[config.mk]
export PLATFORM = ihp-sg13g2
export DESIGN_NAME = vga_window_scaler
export DESIGN_NICKNAME = d
export VERILOG_FILES = /design/src/rtl/vga_window_scaler.sv
export SDC_FILE = /design/constraint.sdc
export NUM_CORES = 1
export LEC_CHECK = 0
export BUFFER_PORTS_ARGS = -buffer_cell sg13g2_buf_2
export CAP_MARGIN = 20
export CORE_MARGIN = 18
export CORE_UTILIZATION = 52
export DETAILED_ROUTE_END_ITERATION = 8
export GPL_ROUTABILITY_DRIVEN = 0
export PLACE_DENSITY = 0.75
export SYNTH_ARGS = -nofsm -noshare
export SYNTH_HDL_FRONTEND = slang
export SYNTH_SLANG_ARGS = --single-unit
[constraint.sdc]
create_clock -name CLK_IN -period 2.4 [get_ports CLK_IN]
set_input_delay 0 -clock CLK_IN [delete_from_list [all_inputs] [get_ports CLK_IN]]
set_output_delay 0 -clock CLK_IN [all_outputs]
set_load 0.1 [all_outputs]
[src/rtl/vga_window_scaler.sv]
// Programmable-timing VGA generator with integer upscaling of a small frame buffer into a fixed window.
// Addresses come from step counters rather than a multiplier; sync/DE are delayed to meet RAM read data.
module vga_window_scaler #(
    parameter int   H_ACTIVE = 1280,
    parameter int   H_FP     = 110,
    parameter int   H_SYNC   = 40,
    parameter int   H_BP     = 220,
    parameter int   V_ACTIVE = 720,
    parameter int   V_FP     = 5,
    parameter int   V_SYNC   = 5,
    parameter int   V_BP     = 20,
    parameter logic HS_POL   = 1'b1,
    parameter logic VS_POL   = 1'b1,
    parameter int   SRC_W    = 160,
    parameter int   SRC_H    = 144,
    parameter int   SCALE    = 4,
    parameter int   WIN_X    = 320,
    parameter int   WIN_Y    = 72,
    parameter int   ADDR_W   = 15,
    parameter int   COLOR_W  = 8,
    parameter int   RAM_LAT  = 1
) (
    input  logic               CLK_IN,
    input  logic               RESET_N,
    input  logic [COLOR_W-1:0] BORDER_COLOR,
    output logic [ADDR_W-1:0]  VRAM_ADDR,
    output logic               VRAM_RD,
    input  logic [COLOR_W-1:0] VRAM_DATA,
    output logic               HSync,
    output logic               VSync,
    output logic               DE,
    output logic [COLOR_W-1:0] COLOR_OUT,
    output logic               FRAME_START
);

    localparam int unsigned H_TOTAL = H_ACTIVE + H_FP + H_SYNC + H_BP;
    localparam int unsigned V_TOTAL = V_ACTIVE + V_FP + V_SYNC + V_BP;
    localparam int unsigned HW      = $clog2(H_TOTAL);
    localparam int unsigned VW      = $clog2(V_TOTAL);
    localparam int unsigned WIN_W   = SRC_W * SCALE;
    localparam int unsigned WIN_H   = SRC_H * SCALE;
    localparam int unsigned HA      = H_ACTIVE;
    localparam int unsigned VA      = V_ACTIVE;
    localparam int unsigned HS_BEG  = H_ACTIVE + H_FP;
    localparam int unsigned HS_END  = H_ACTIVE + H_FP + H_SYNC;
    localparam int unsigned VS_BEG  = V_ACTIVE + V_FP;
    localparam int unsigned VS_END  = V_ACTIVE + V_FP + V_SYNC;
    localparam int unsigned WX0     = WIN_X;
    localparam int unsigned WX1     = WIN_X + WIN_W;
    localparam int unsigned WY0     = WIN_Y;
    localparam int unsigned WY1     = WIN_Y + WIN_H;
    localparam int unsigned SW      = (SCALE > 1) ? $clog2(SCALE) : 1;

    localparam logic [SW-1:0]     SUB_LAST = SW'(SCALE - 1);
    localparam logic [ADDR_W-1:0] ROW_STEP = ADDR_W'(SRC_W);

    if (SCALE < 1) begin : g_bad_scale
        $fatal(1, "vga_window_scaler: SCALE must be >= 1");
    end
    if (RAM_LAT < 1) begin : g_bad_lat
        $fatal(1, "vga_window_scaler: RAM_LAT must be >= 1");
    end
    if ((WIN_X + SRC_W * SCALE > H_ACTIVE) || (WIN_Y + SRC_H * SCALE > V_ACTIVE)) begin : g_bad_win
        $fatal(1, "vga_window_scaler: window exceeds active area");
    end
    if (longint'(SRC_W) * longint'(SRC_H) > (longint'(1) << ADDR_W)) begin : g_bad_addr
        $fatal(1, "vga_window_scaler: source frame does not fit ADDR_W");
    end

    typedef struct packed {
        logic fs;
        logic win;
        logic de;
        logic vs;
        logic hs;
    } ctrl_t;

    logic [HW-1:0]     h;
    logic [VW-1:0]     v;
    logic [31:0]       hu;
    logic [31:0]       vu;
    logic              h_last;
    logic              v_last;
    logic              win_x;
    logic              win_y;
    logic              line_end;
    ctrl_t             ctrl_now;
    ctrl_t             ctrl_s1;
    ctrl_t             ctrl_pipe [RAM_LAT];
    ctrl_t             ctrl_last;
    logic [SW-1:0]     sub_x;
    logic [SW-1:0]     sub_y;
    logic [ADDR_W-1:0] src_x;
    logic [ADDR_W-1:0] row_base;

    always_comb begin
        hu           = 32'(h);
        vu           = 32'(v);
        h_last       = (hu == H_TOTAL - 1);
        v_last       = (vu == V_TOTAL - 1);
        win_x        = (hu >= WX0) && (hu < WX1);
        win_y        = (vu >= WY0) && (vu < WY1);
        line_end     = win_x && win_y && (hu == WX1 - 1);
        ctrl_now     = '0;
        ctrl_now.fs  = (hu == 0) && (vu == 0);
        ctrl_now.win = win_x && win_y;
        ctrl_now.de  = (hu < HA) && (vu < VA);
        ctrl_now.hs  = (hu >= HS_BEG) && (hu < HS_END);
        ctrl_now.vs  = (vu >= VS_BEG) && (vu < VS_END);
    end

    always_ff @(posedge CLK_IN) begin
        if (!RESET_N) begin
            h <= '0;
            v <= '0;
        end else if (h_last) begin
            h <= '0;
            v <= v_last ? '0 : v + 1'b1;
        end else begin
            h <= h + 1'b1;
        end
    end

    // Address stage: src_x advances every SCALE window pixels, row_base every SCALE window lines.
    always_ff @(posedge CLK_IN) begin
        if (!RESET_N) begin
            sub_x     <= '0;
            sub_y     <= '0;
            src_x     <= '0;
            row_base  <= '0;
            VRAM_ADDR <= '0;
            VRAM_RD   <= 1'b0;
            ctrl_s1   <= '0;
        end else begin
            ctrl_s1 <= ctrl_now;
            VRAM_RD <= ctrl_now.win;
            if (ctrl_now.win) begin
                VRAM_ADDR <= row_base + src_x;
                if (sub_x == SUB_LAST) begin
                    sub_x <= '0;
                    src_x <= src_x + 1'b1;
                end else begin
                    sub_x <= sub_x + 1'b1;
                end
            end else begin
                sub_x <= '0;
                src_x <= '0;
            end
            if (!win_y) begin
                sub_y    <= '0;
                row_base <= '0;
            end else if (line_end) begin
                if (sub_y == SUB_LAST) begin
                    sub_y    <= '0;
                    row_base <= row_base + ROW_STEP;
                end else begin
                    sub_y <= sub_y + 1'b1;
                end
            end
        end
    end

    // Control waits RAM_LAT cycles so it lines up with VRAM_DATA at the output register.
    always_ff @(posedge CLK_IN) begin
        if (!RESET_N) begin
            for (int unsigned i = 0; i < RAM_LAT; i++) begin
                ctrl_pipe[i] <= '0;
            end
        end else begin
            ctrl_pipe[0] <= ctrl_s1;
            for (int unsigned i = 1; i < RAM_LAT; i++) begin
                ctrl_pipe[i] <= ctrl_pipe[i-1];
            end
        end
    end

    assign ctrl_last = ctrl_pipe[RAM_LAT-1];

    always_ff @(posedge CLK_IN) begin
        if (!RESET_N) begin
            HSync       <= ~HS_POL;
            VSync       <= ~VS_POL;
            DE          <= 1'b0;
            COLOR_OUT   <= '0;
            FRAME_START <= 1'b0;
        end else begin
            HSync       <= ctrl_last.hs ? HS_POL : ~HS_POL;
            VSync       <= ctrl_last.vs ? VS_POL : ~VS_POL;
            DE          <= ctrl_last.de;
            FRAME_START <= ctrl_last.fs;
            if (ctrl_last.win) begin
                COLOR_OUT <= VRAM_DATA;
            end else if (ctrl_last.de) begin
                COLOR_OUT <= BORDER_COLOR;
            end else begin
                COLOR_OUT <= '0;
            end
        end
    end

endmodule

==> metrics, run 1 <==
run status=finished with violations; violated checks=max-fanout violations; Crit. End Element=flip-flop; Max clock buf depth=2; Post-synth top cells=dfrbpq_1 (87), nor2_1 (72), nand2_1 (52), xnor2_1 (28), xor2_1 (28); Initial Util=between 50% and 60%; I/O pins=46; worst-skew pair later-pin latency=roughly 330 ps; Setup TNS=0 ps; peak supply drop=0.00591 V; vias=~3700; antenna-violating nets left=0; die area=about 0.027 mm²; most frequent cell after synthesis=dfrbpq_1; ratio of cells with drive above 1 in the final layout=around a tenth; register area share after synthesis=between 40 and 50%; postcts setup bufs=0; Critical Path AT=between 1500 and 2000 ps; TritonCTS Sinks=87; Power Dens Cells=just under 300 mW/mm²; Layout Skew=2.74 ps; endpoints failing hold=0; largest net degree at the start of global routing=17; post-synth top area cell=dfrbpq_1; count of unique library cells instantiated by Yosys=33; ranking of synthesized cells by area=dfrbpq_1 (50%), nor2_1 (6.1%), xnor2_1 (4.7%); most used cell, CP=buf_1; crit-path max cell delay=~390 ps; Total Nets Final=approximately 680; row cnt=33; leakage power=roughly 430 nW; total routed wirelength=13900 µm; Final period util=~70%; CTS tree=built; f_max=a little under 600 MHz; Post-DP HPWL=9970 µm; design area=around 0.010 mm²; initial drt markers=around 170; Die Y=165 µm; Port Buffer Count=45; initial antenna violation count=0; Worst slew margin=between 80% and 90%; Placement Cell Area=0.00924 mm²; Worst Path Max Fanout=8; CTS clk-pin slew, worst paths=40 ps; ant diodes=0; crit start category=flip-flop; Final Max Slew Viols=0; DRT Pass-1 Iters=4; first-pass GRT wire length=23000 µm; # H-tree levels=4; crit path kind=flip-flop to flip-flop; DRC viols=0; RSZ-0062 raised after global routing=no; Min Clock Period, post-route=1730 ps; Die X=165 µm; final setup violation count=0; #FFs+latches synth=87; # hold bufs at CTS=17; Reg2Reg Setup Slack=between 600 and 700 ps; Slew @ Worst Pin=between 400 and 500 ps; Post-Syn Area=0.00859 mm²; cts bufs inserted=17; Avg WL per Cell=20.9 µm; total track usage=around 7.3%; CP required=2610 ps; hold crit path type=primary input to flip-flop; GRT Residual Overflow=0; Hold Slack=between 200 and 250 ps; num tapcells=0; detailed-route vias per instance=5.60; Mapped Cells=523; max-fanout violation count=1; FILL cells=826; Syn. warnings=1; number of global-route vias before repair=3819; core area=0.0160 mm²; share of the synthesized area in the top cell type=a little under 50%; maxcap violations=0; CP Cell Sequence=and2_2 > a221oi_1 > nand3_1 > buf_1 > buf_1 > buf_1 > nand2_1 > a21oi_1; number of gates resized after cts=0; ys flop type=dfrbpq_1; CP max stage cell=nand3_1; clock root buffer=buf_4; synthesis-to-layout area growth=15.9%; Mean Syn Cell Area=~16 µm²
## worst max-delay path: cells and delay by family, from the launching register on
family,cells,cell delay (ps)
AND/OR/NAND/NOR,3,580
buffers and inverters,3,470
flip-flops,1,240
AO/OA/AOI/OAI,2,300
## kinds of logic (layout without fill, tap and decap cells)
family	count (synthesis)	in the layout	synth area share, %
compound gates	67	67	8.00
other cells	1	87	0.0845
simple gates	240	240	24.9
flops	87	87	49.6
xor+xnor	56	56	9.46
buf+inv	70	127	7.46
mux	2	2	0.422
## metrics by stage
stage	std cells	power, mW	worst slack, ps	utilization [%]
3_5_place_dp	623	2.07	668	57.8
4_1_cts	666	2.97	655	62.3
3_3_place_gp	623	2.07	731	57.8
2_1_floorplan	609	2.05	1110	-
6_report	666	2.96	671	62.3
5_1_grt	666	3.03	459	62.3
## sequential cells by signal, indices dropped and copies added (netlist names), 2 cells and up
name / flops
row_base: 10
sub_y: 2
v: 10
ctrl_s1: 5
sub_x: 2
src_x: 15
COLOR_OUT: 8
h: 11
ctrl_pipe: 5
VRAM_ADDR: 15
## final timing paths
| path | startpoint | depth (start not counted) | to |
|---|---|---|---|
| worst max register to register | h[8] | 8 | VRAM_ADDR[2] |
| worst min-delay path | RESET_N | 3 | ctrl_pipe[0][0] |
| worst max-delay path | h[8] | 8 | VRAM_ADDR[2] |
| worst min register to register | h[0] | 1 | h[0] |
## area by class of cell
cell class              instances  area [µm²]  area share [%]
flip-flops and latches         87        4260            42.8
clock buffers                  17         392            3.94
clock inverters                 9        49.0           0.492
inverters                      16        87.1           0.875
tie cells                      87         631            6.34
multi-input cells             365        3680            37.0
repair buffers                 85         853            8.57
## power by group
group / total, mW / internal (mW) / switching, mW
clock network: 0.887 / 0.513 / 0.373
registers: 1.98 / 1.97 / 0.00414
logic: 0.0904 / 0.0323 / 0.0581
## cells in the final DEF (no fill, tap or decap), drive strengths merged
master	netlist	routed
dfrbpq	87	87
tiehi	1	87
buf	54	85
nor2	72	72
nand2	53	53
xnor2	28	28
xor2	28	28
nand3	27	27
inv	16	25
a21oi	22	22
and2	22	22
o21ai	21	21
dlygate4sd3	0	17
nand4	12	12
nor3	11	11
a22oi	11	11
nor4	10	10
a221oi	7	7
or4	6	6
a21o	6	6
or2	6	6
and4	5	5
nor2b	5	5
and3	4	4
or3	4	4
nand2b	2	2
mux2	2	2
nand3b	1	1
## routing by layer
metal	wire length, µm	global-route usage (%)
Metal5	0	0
Metal4	320	0.102
Metal3	6050	11.2
Metal2	7530	18.7
(Power assumes the default switching activity.)
==> run 2, diff against run 1 <==
--- a/config.mk
+++ b/config.mk
@@ -11,7 +11,7 @@
 export CORE_UTILIZATION = 52
 export DETAILED_ROUTE_END_ITERATION = 8
 export GPL_ROUTABILITY_DRIVEN = 0
-export PLACE_DENSITY = 0.75
+export PLACE_DENSITY = 0.78
 export SYNTH_ARGS = -nofsm -noshare
 export SYNTH_HDL_FRONTEND = slang
 export SYNTH_SLANG_ARGS = --single-unit
==> constraint.sdc (replaced) <==
create_clock -name CLK_IN -period 1.5 [get_ports CLK_IN]
set_input_delay 0 -clock CLK_IN [delete_from_list [all_inputs] [get_ports CLK_IN]]
set_output_delay 0 -clock CLK_IN [all_outputs]
set_load 0.1 [all_outputs]
==> run 2 against run 1 <==
The run still ends with max-fanout violations unresolved. Critical path depth down 1. Fmax up 24%. Critical endpoint is now row_base[12]. Count of clock-buffer cells in the layout unchanged.
==> metrics, run 2 (synthesized netlist as in run 1, its figures left out) <==
vias=3819 (+2.3%); Worst Path Max Fanout=6 (-2); number of global-route vias before repair=3829 (+0.26%); Final Non-Filler Cells=687 (+3.2%); max-fanout violation count=1 (unchanged); Post-DP HPWL=10700 µm (+7.1%); core area=0.0160 mm² (unchanged); ant diodes=0 (unchanged); GRT Residual Overflow=0 (unchanged); row cnt=33 (unchanged); num tapcells=0 (unchanged); DRC viols=0 (unchanged); Post-Route Utilization=63.5% (+1.2 points); Max clock buf depth=2 (unchanged); initial drt markers=137 (-21%); Reg2Reg Setup Slack=100 ps (-570 ps); Slew @ Worst Pin=324 ps (-140 ps); Port Buffer Count=45 (unchanged); Power Dens Cells=467 mW/mm² (+57%); Final Max Slew Viols=0 (unchanged); Avg WL per Cell=21.6 µm (+3.3%); worst-skew pair later-pin latency=330 ps (about the same); crit path kind=flip-flop to flip-flop; Critical Path AT=1610 ps (-330 ps); maxcap violations=0 (unchanged); I/O pins=46 (unchanged); Crit. End Element=flip-flop; violated checks=max-fanout violations; CP required=1710 ps (-900 ps); most frequent cells in the layout=tiehi (87), dfrbpq_1 (86), nor2_1 (71); total routed wirelength=14800 µm (+6.6%); Worst R2R End=row_base[12]; Worst slew margin=87.1% (+5.6 points); f_max=715 MHz (+24%); Final period util=93.2% (+21 points); initial antenna violation count=0 (unchanged); FILL cells=785 (-5.0%); endpoints failing hold=0 (unchanged); Initial Util=53.7% (unchanged); Placed Cells=644 (+3.4%); largest net degree at the start of global routing=17 (unchanged); peak supply drop=0.0154 V (+160%); leakage power=419 nW (-1.6%); TritonCTS Sinks=87 (unchanged); Worst Hold Depth=4 (+1); Layout Skew=4.51 ps (+1.77 ps); die area=0.0271 mm² (unchanged); Hold Slack=229 ps (+3.82 ps); commonest non-fill, non-tap cell in the layout=tiehi; Die X=165 µm (unchanged); ratio of cells with drive above 1 in the final layout=11.5% (+1.1 points); hold endpoint=COLOR_OUT[6]; antenna-violating nets left=0 (unchanged); RSZ-0062 raised after global routing=yes; final setup violation count=0 (unchanged); DRT Pass-1 Iters=4 (unchanged); Die Y=165 µm (unchanged); clock root buffer=buf_4; r2r startpoint=h[8]; CTS clk-pin slew, worst paths=40 ps (about the same); Reg2Reg Depth=7 (-1); detailed-route vias per instance=5.56 (-0.80%); synthesis-to-layout area growth=18.2%; CTS tree=built; hold_sp=VRAM_DATA[6]; cts bufs inserted=17 (unchanged); Total Nets Final=698 (+3.1%); run status=finished with violations; hold crit path type=primary input to flip-flop; postcts setup bufs=0 (unchanged); # H-tree levels=4 (unchanged); total track usage=7.73% (+0.45 points); Largest regs=VRAM_ADDR x15, src_x x15, h x11; Min Clock Period, post-route=1400 ps (-330 ps); first-pass GRT wire length=23900 µm (+3.8%); crit start category=flip-flop
-- run 2: per-stage QoR --
| step | cell area (µm²) | TNS [ps] | worst slack [ps] | power (mW) |
|---|---|---|---|---|
| after floorplan | 9210 | 0 | 209 | 3.28 |
| after global placement | 9390 | 0 | 115 | 3.31 |
| after detailed placement | 9390 | 0 | 57.0 | 3.31 |
| after CTS | 10100 | 0 | 46.0 | 4.75 |
| after global routing | 10100 | -24.9 | -24.9 | 4.88 |
| final | 10100 | 0 | 101 | 4.74 |
-- run 2: what timing repair did --
item / in CTS / in global routing
gates resized for setup: 0 / 9
hold endpoints to repair: 12 / 0
endpoints found under the setup margin: 0 / 28
hold buffers: 17 / 0
-- run 2: metal layers --
| metal | GRT usage [%] | vias up | routed length [µm] | part of all wire [%] |
|---|---|---|---|---|
| Metal3 | 11.2 | 82 | 6200 | 42 |
| Metal1 | - | 2044 | - | - |
| Metal4 | 0 | 5 | 498 | 3.4 |
| Metal2 | 20.9 | 1688 | 8080 | 55 |
| Metal5 | 0 | - | 35 | 0.24 |
-- run 2: worst max path at each step --
stage / slack (ps) / depth (start not counted) / endpoint / start
after floorplan: 210 / 9 / row_base[13] / h[8]
after global placement: 120 / 8 / row_base[9] / h[7]
after detailed placement: 60 / 8 / row_base[9] / h[7]
after CTS: 50 / 7 / v[9] / h[8]
after global routing: -20 / 7 / row_base[12] / h[6]
final: 100 / 7 / row_base[12] / h[8]
-- run 2: power breakdown --
group          switching (mW)  internal [mW]
clock                   0.604          0.822
sequential            0.00731           3.16
combinational          0.0926         0.0523
total                   0.704           4.03
-- run 2: final cells by class --
cell class / count / area, µm² / share of cell area, %
clock inverter: 9 / 49.0 / 0.483
inverter: 16 / 87.1 / 0.858
timing repair buffer: 106 / 1020 / 10.0
sequential: 87 / 4260 / 42.0
multi-input combinational: 365 / 3710 / 36.5
tie: 87 / 631 / 6.22
clock buffer: 17 / 392 / 3.86
-- run 2: critical path: stages, from the launching register on --
cell and delay (ps):
dfrbpq_1 220, and2_2 120, a221oi_1 220, nand3_1 120, buf_2 130, nor4_2 190, nand4_1 160, a21oi_1 110
==> run 3, diff against run 2 <==
--- a/config.mk
+++ b/config.mk
@@ -8,10 +8,10 @@
 export BUFFER_PORTS_ARGS = -buffer_cell sg13g2_buf_2
 export CAP_MARGIN = 20
 export CORE_MARGIN = 18
-export CORE_UTILIZATION = 52
+export CORE_UTILIZATION = 54
 export DETAILED_ROUTE_END_ITERATION = 8
 export GPL_ROUTABILITY_DRIVEN = 0
-export PLACE_DENSITY = 0.78
+export PLACE_DENSITY = 0.81
 export SYNTH_ARGS = -nofsm -noshare
 export SYNTH_HDL_FRONTEND = slang
 export SYNTH_SLANG_ARGS = --single-unit
==> run 3 against run 2 <==
The run still ends with max-fanout violations unresolved. Highest routed layer unchanged. First-iteration DRC count up 110%. Wire length down 1.8%. Hold slack better by 1.6 ps.
==> metrics, run 3 (synthesized netlist as in run 1, its figures left out) <==
run status=finished with violations; violated checks=max-fanout violations; FILL cells=763 (-2.8%); commonest non-fill, non-tap cell in the layout=tiehi; maxcap violations=0 (unchanged); crit start category=flip-flop; I/O pins=46 (unchanged); total routed wirelength=14500 µm (-1.8%); # H-tree levels=4 (unchanged); hold endpoint=COLOR_OUT[3]; number of global-route vias before repair=3827 (-0.052%); crit path kind=flip-flop to flip-flop; most frequent cells in the layout=tiehi (87), dfrbpq_1 (84), nor2_1 (72); leakage power=403 nW (-3.8%); Crit. End Element=flip-flop; core area=0.0157 mm² (-1.9%); Post-Route Utilization=64.4% (+0.93 points); Avg WL per Cell=21.3 µm (-1.1%); Worst R2R End=VRAM_ADDR[13]; CTS tree=built; CP required=1710 ps (about the same); Largest regs=VRAM_ADDR x15, src_x x15, h x11; r2r startpoint=row_base[7]; first-pass GRT wire length=24000 µm (+0.45%); antenna-violating nets left=0 (unchanged); cts bufs inserted=17 (unchanged); setup ws final=97.8 ps (-3.56 ps); Final Max Slew Viols=0 (unchanged); Worst slew margin=86.7% (-0.33 points); Power Dens Cells=469 mW/mm² (+0.56%); ant diodes=0 (unchanged); Max clock buf depth=2 (unchanged); Final period util=93.5% (+0.24 points); total track usage=7.81% (+0.078 points); Layout Skew=5.20 ps (+0.691 ps); die area=0.0263 mm² (-2.9%); Slew @ Worst Pin=333 ps (+8.24 ps); num tapcells=0 (unchanged); max-fanout violation count=1 (unchanged); worst-skew pair later-pin latency=330 ps (about the same); Die X=162 µm (-1.5%); Clock Power Share=30.2% (about the same); peak supply drop=0.00801 V (-48%); endpoints failing hold=0 (unchanged); Seq. cell area=0.00427 mm² (about the same); Min Clock Period, post-route=1400 ps (+3.56 ps); Initial Util=54.8% (+1.0 points); hold crit path type=primary input to flip-flop; Worst Path Max Fanout=7 (+1); ratio of cells with drive above 1 in the final layout=11.7% (+0.23 points); clock root buffer=buf_4; CTS clk-pin slew, worst paths=40 ps (about the same); Reg2Reg Setup Slack=100 ps (about the same); sw frac=15.0% (+0.12 points); row cnt=33 (unchanged); Setup WS pre-CTS=48.6 ps (-8.41 ps); initial drt markers=289 (+110%); Logic pwr share=3.1% (about the same); detailed-route vias per instance=5.67 (+1.9%); Pint=4.03 mW (about the same); vias=3865 (+1.2%); final setup violation count=0 (unchanged); design area=0.0101 mm² (-0.43%); DRT Pass-1 Iters=4 (unchanged); Worst Hold Depth=4 (unchanged); largest net degree at the start of global routing=17 (unchanged); hold_sp=VRAM_DATA[3]; synthesis-to-layout area growth=17.7%; DRC viols=0 (unchanged); Placement Cell Area=0.00934 mm² (-0.50%); Die Y=162 µm (-1.5%); f_max=713 MHz (-0.25%); Port Buffer Count=45 (unchanged); Post-DP HPWL=10300 µm (-3.4%); RSZ-0062 raised after global routing=yes; footprint of the multi-input gates=0.00368 mm² (-0.73%); Reg2Reg Depth=7 (unchanged); Net Sw Power=0.710 mW (+0.97%); power share of the sequential group=66.7% (about the same); Critical Path AT=1620 ps (about the same); GRT Residual Overflow=0 (unchanged); TritonCTS Sinks=87 (unchanged); initial antenna violation count=0 (unchanged); Total Nets Final=693 (-0.72%)
[run 3: cell count changes in the layout (fill, tap and decap cells not counted), moves of 2 or more]
cell	before	now
nor4_2	7	5
buf_1	39	31
dfrbpq_2	1	3
buf_4	2	4
dfrbpq_1	86	84
nor4_1	3	5
[run 3: critical path: stages, from the launching register on]
cell and delay, ps:
dfrbpq_1 240, or2_1 150, and2_1 100, a221oi_1 160
buf_2 160, a21o_1 160, a221oi_1 110, or4_1 210
[run 3: repair_timing]
action	4_1_cts	5_1_grt
resized for setup	0	8
setup endpoints to repair	0	16
hold buffers	17	0
setup buffers	0	3
hold endpoints to repair	13	0
[run 3: final cells by class]
cell class,instances,area share (%)
Clock buffer,17,3.88
Sequential cell,87,42.2
Clock inverter,9,0.485
Inverter,16,0.862
Multi-Input combinational cell,365,36.4
Tie cell,87,6.25
Timing Repair Buffer,101,9.89
[run 3: routing by layer]
metal   routed length [µm]  track usage, %  up-vias
Metal4                 615           0.260        2
Metal3                5870            11.1      138
Metal2                8040            21.1     1694
Metal5                  17               0        -
Metal1                   -               -     2031
[run 3: worst max-delay path by stage]
stage,startpoint,endpoint,slack (ps),depth (start not counted)
finish,row_base[7],VRAM_ADDR[13],100,7
floorplan,h[8],row_base[13],210,9
detailed placement,h[8],row_base[12],50,7
CTS,h[8],row_base[12],40,7
global placement,h[8],row_base[12],70,7
global route,h[3],row_base[12],-30,7
[run 3: power groups by stage]
stage	registers [mW]	logic [mW]	clock network, mW
final	3.17	0.146	1.43
after global routing	3.16	0.161	1.57
after CTS	3.16	0.138	1.46
after detailed placement	3.20	0.114	0
after global placement	3.20	0.113	0
after floorplan	3.22	0.0586	0
[run 3: stage by stage]
step	setup TNS (ps)	std cells	total power [mW]	hold WS [ps]
finish	0	682	4.74	231
global route	-35.4	682	4.89	214
CTS	0	679	4.76	209
detailed placement	0	636	3.31	189
global placement	0	636	3.31	190
floorplan	0	609	3.28	114
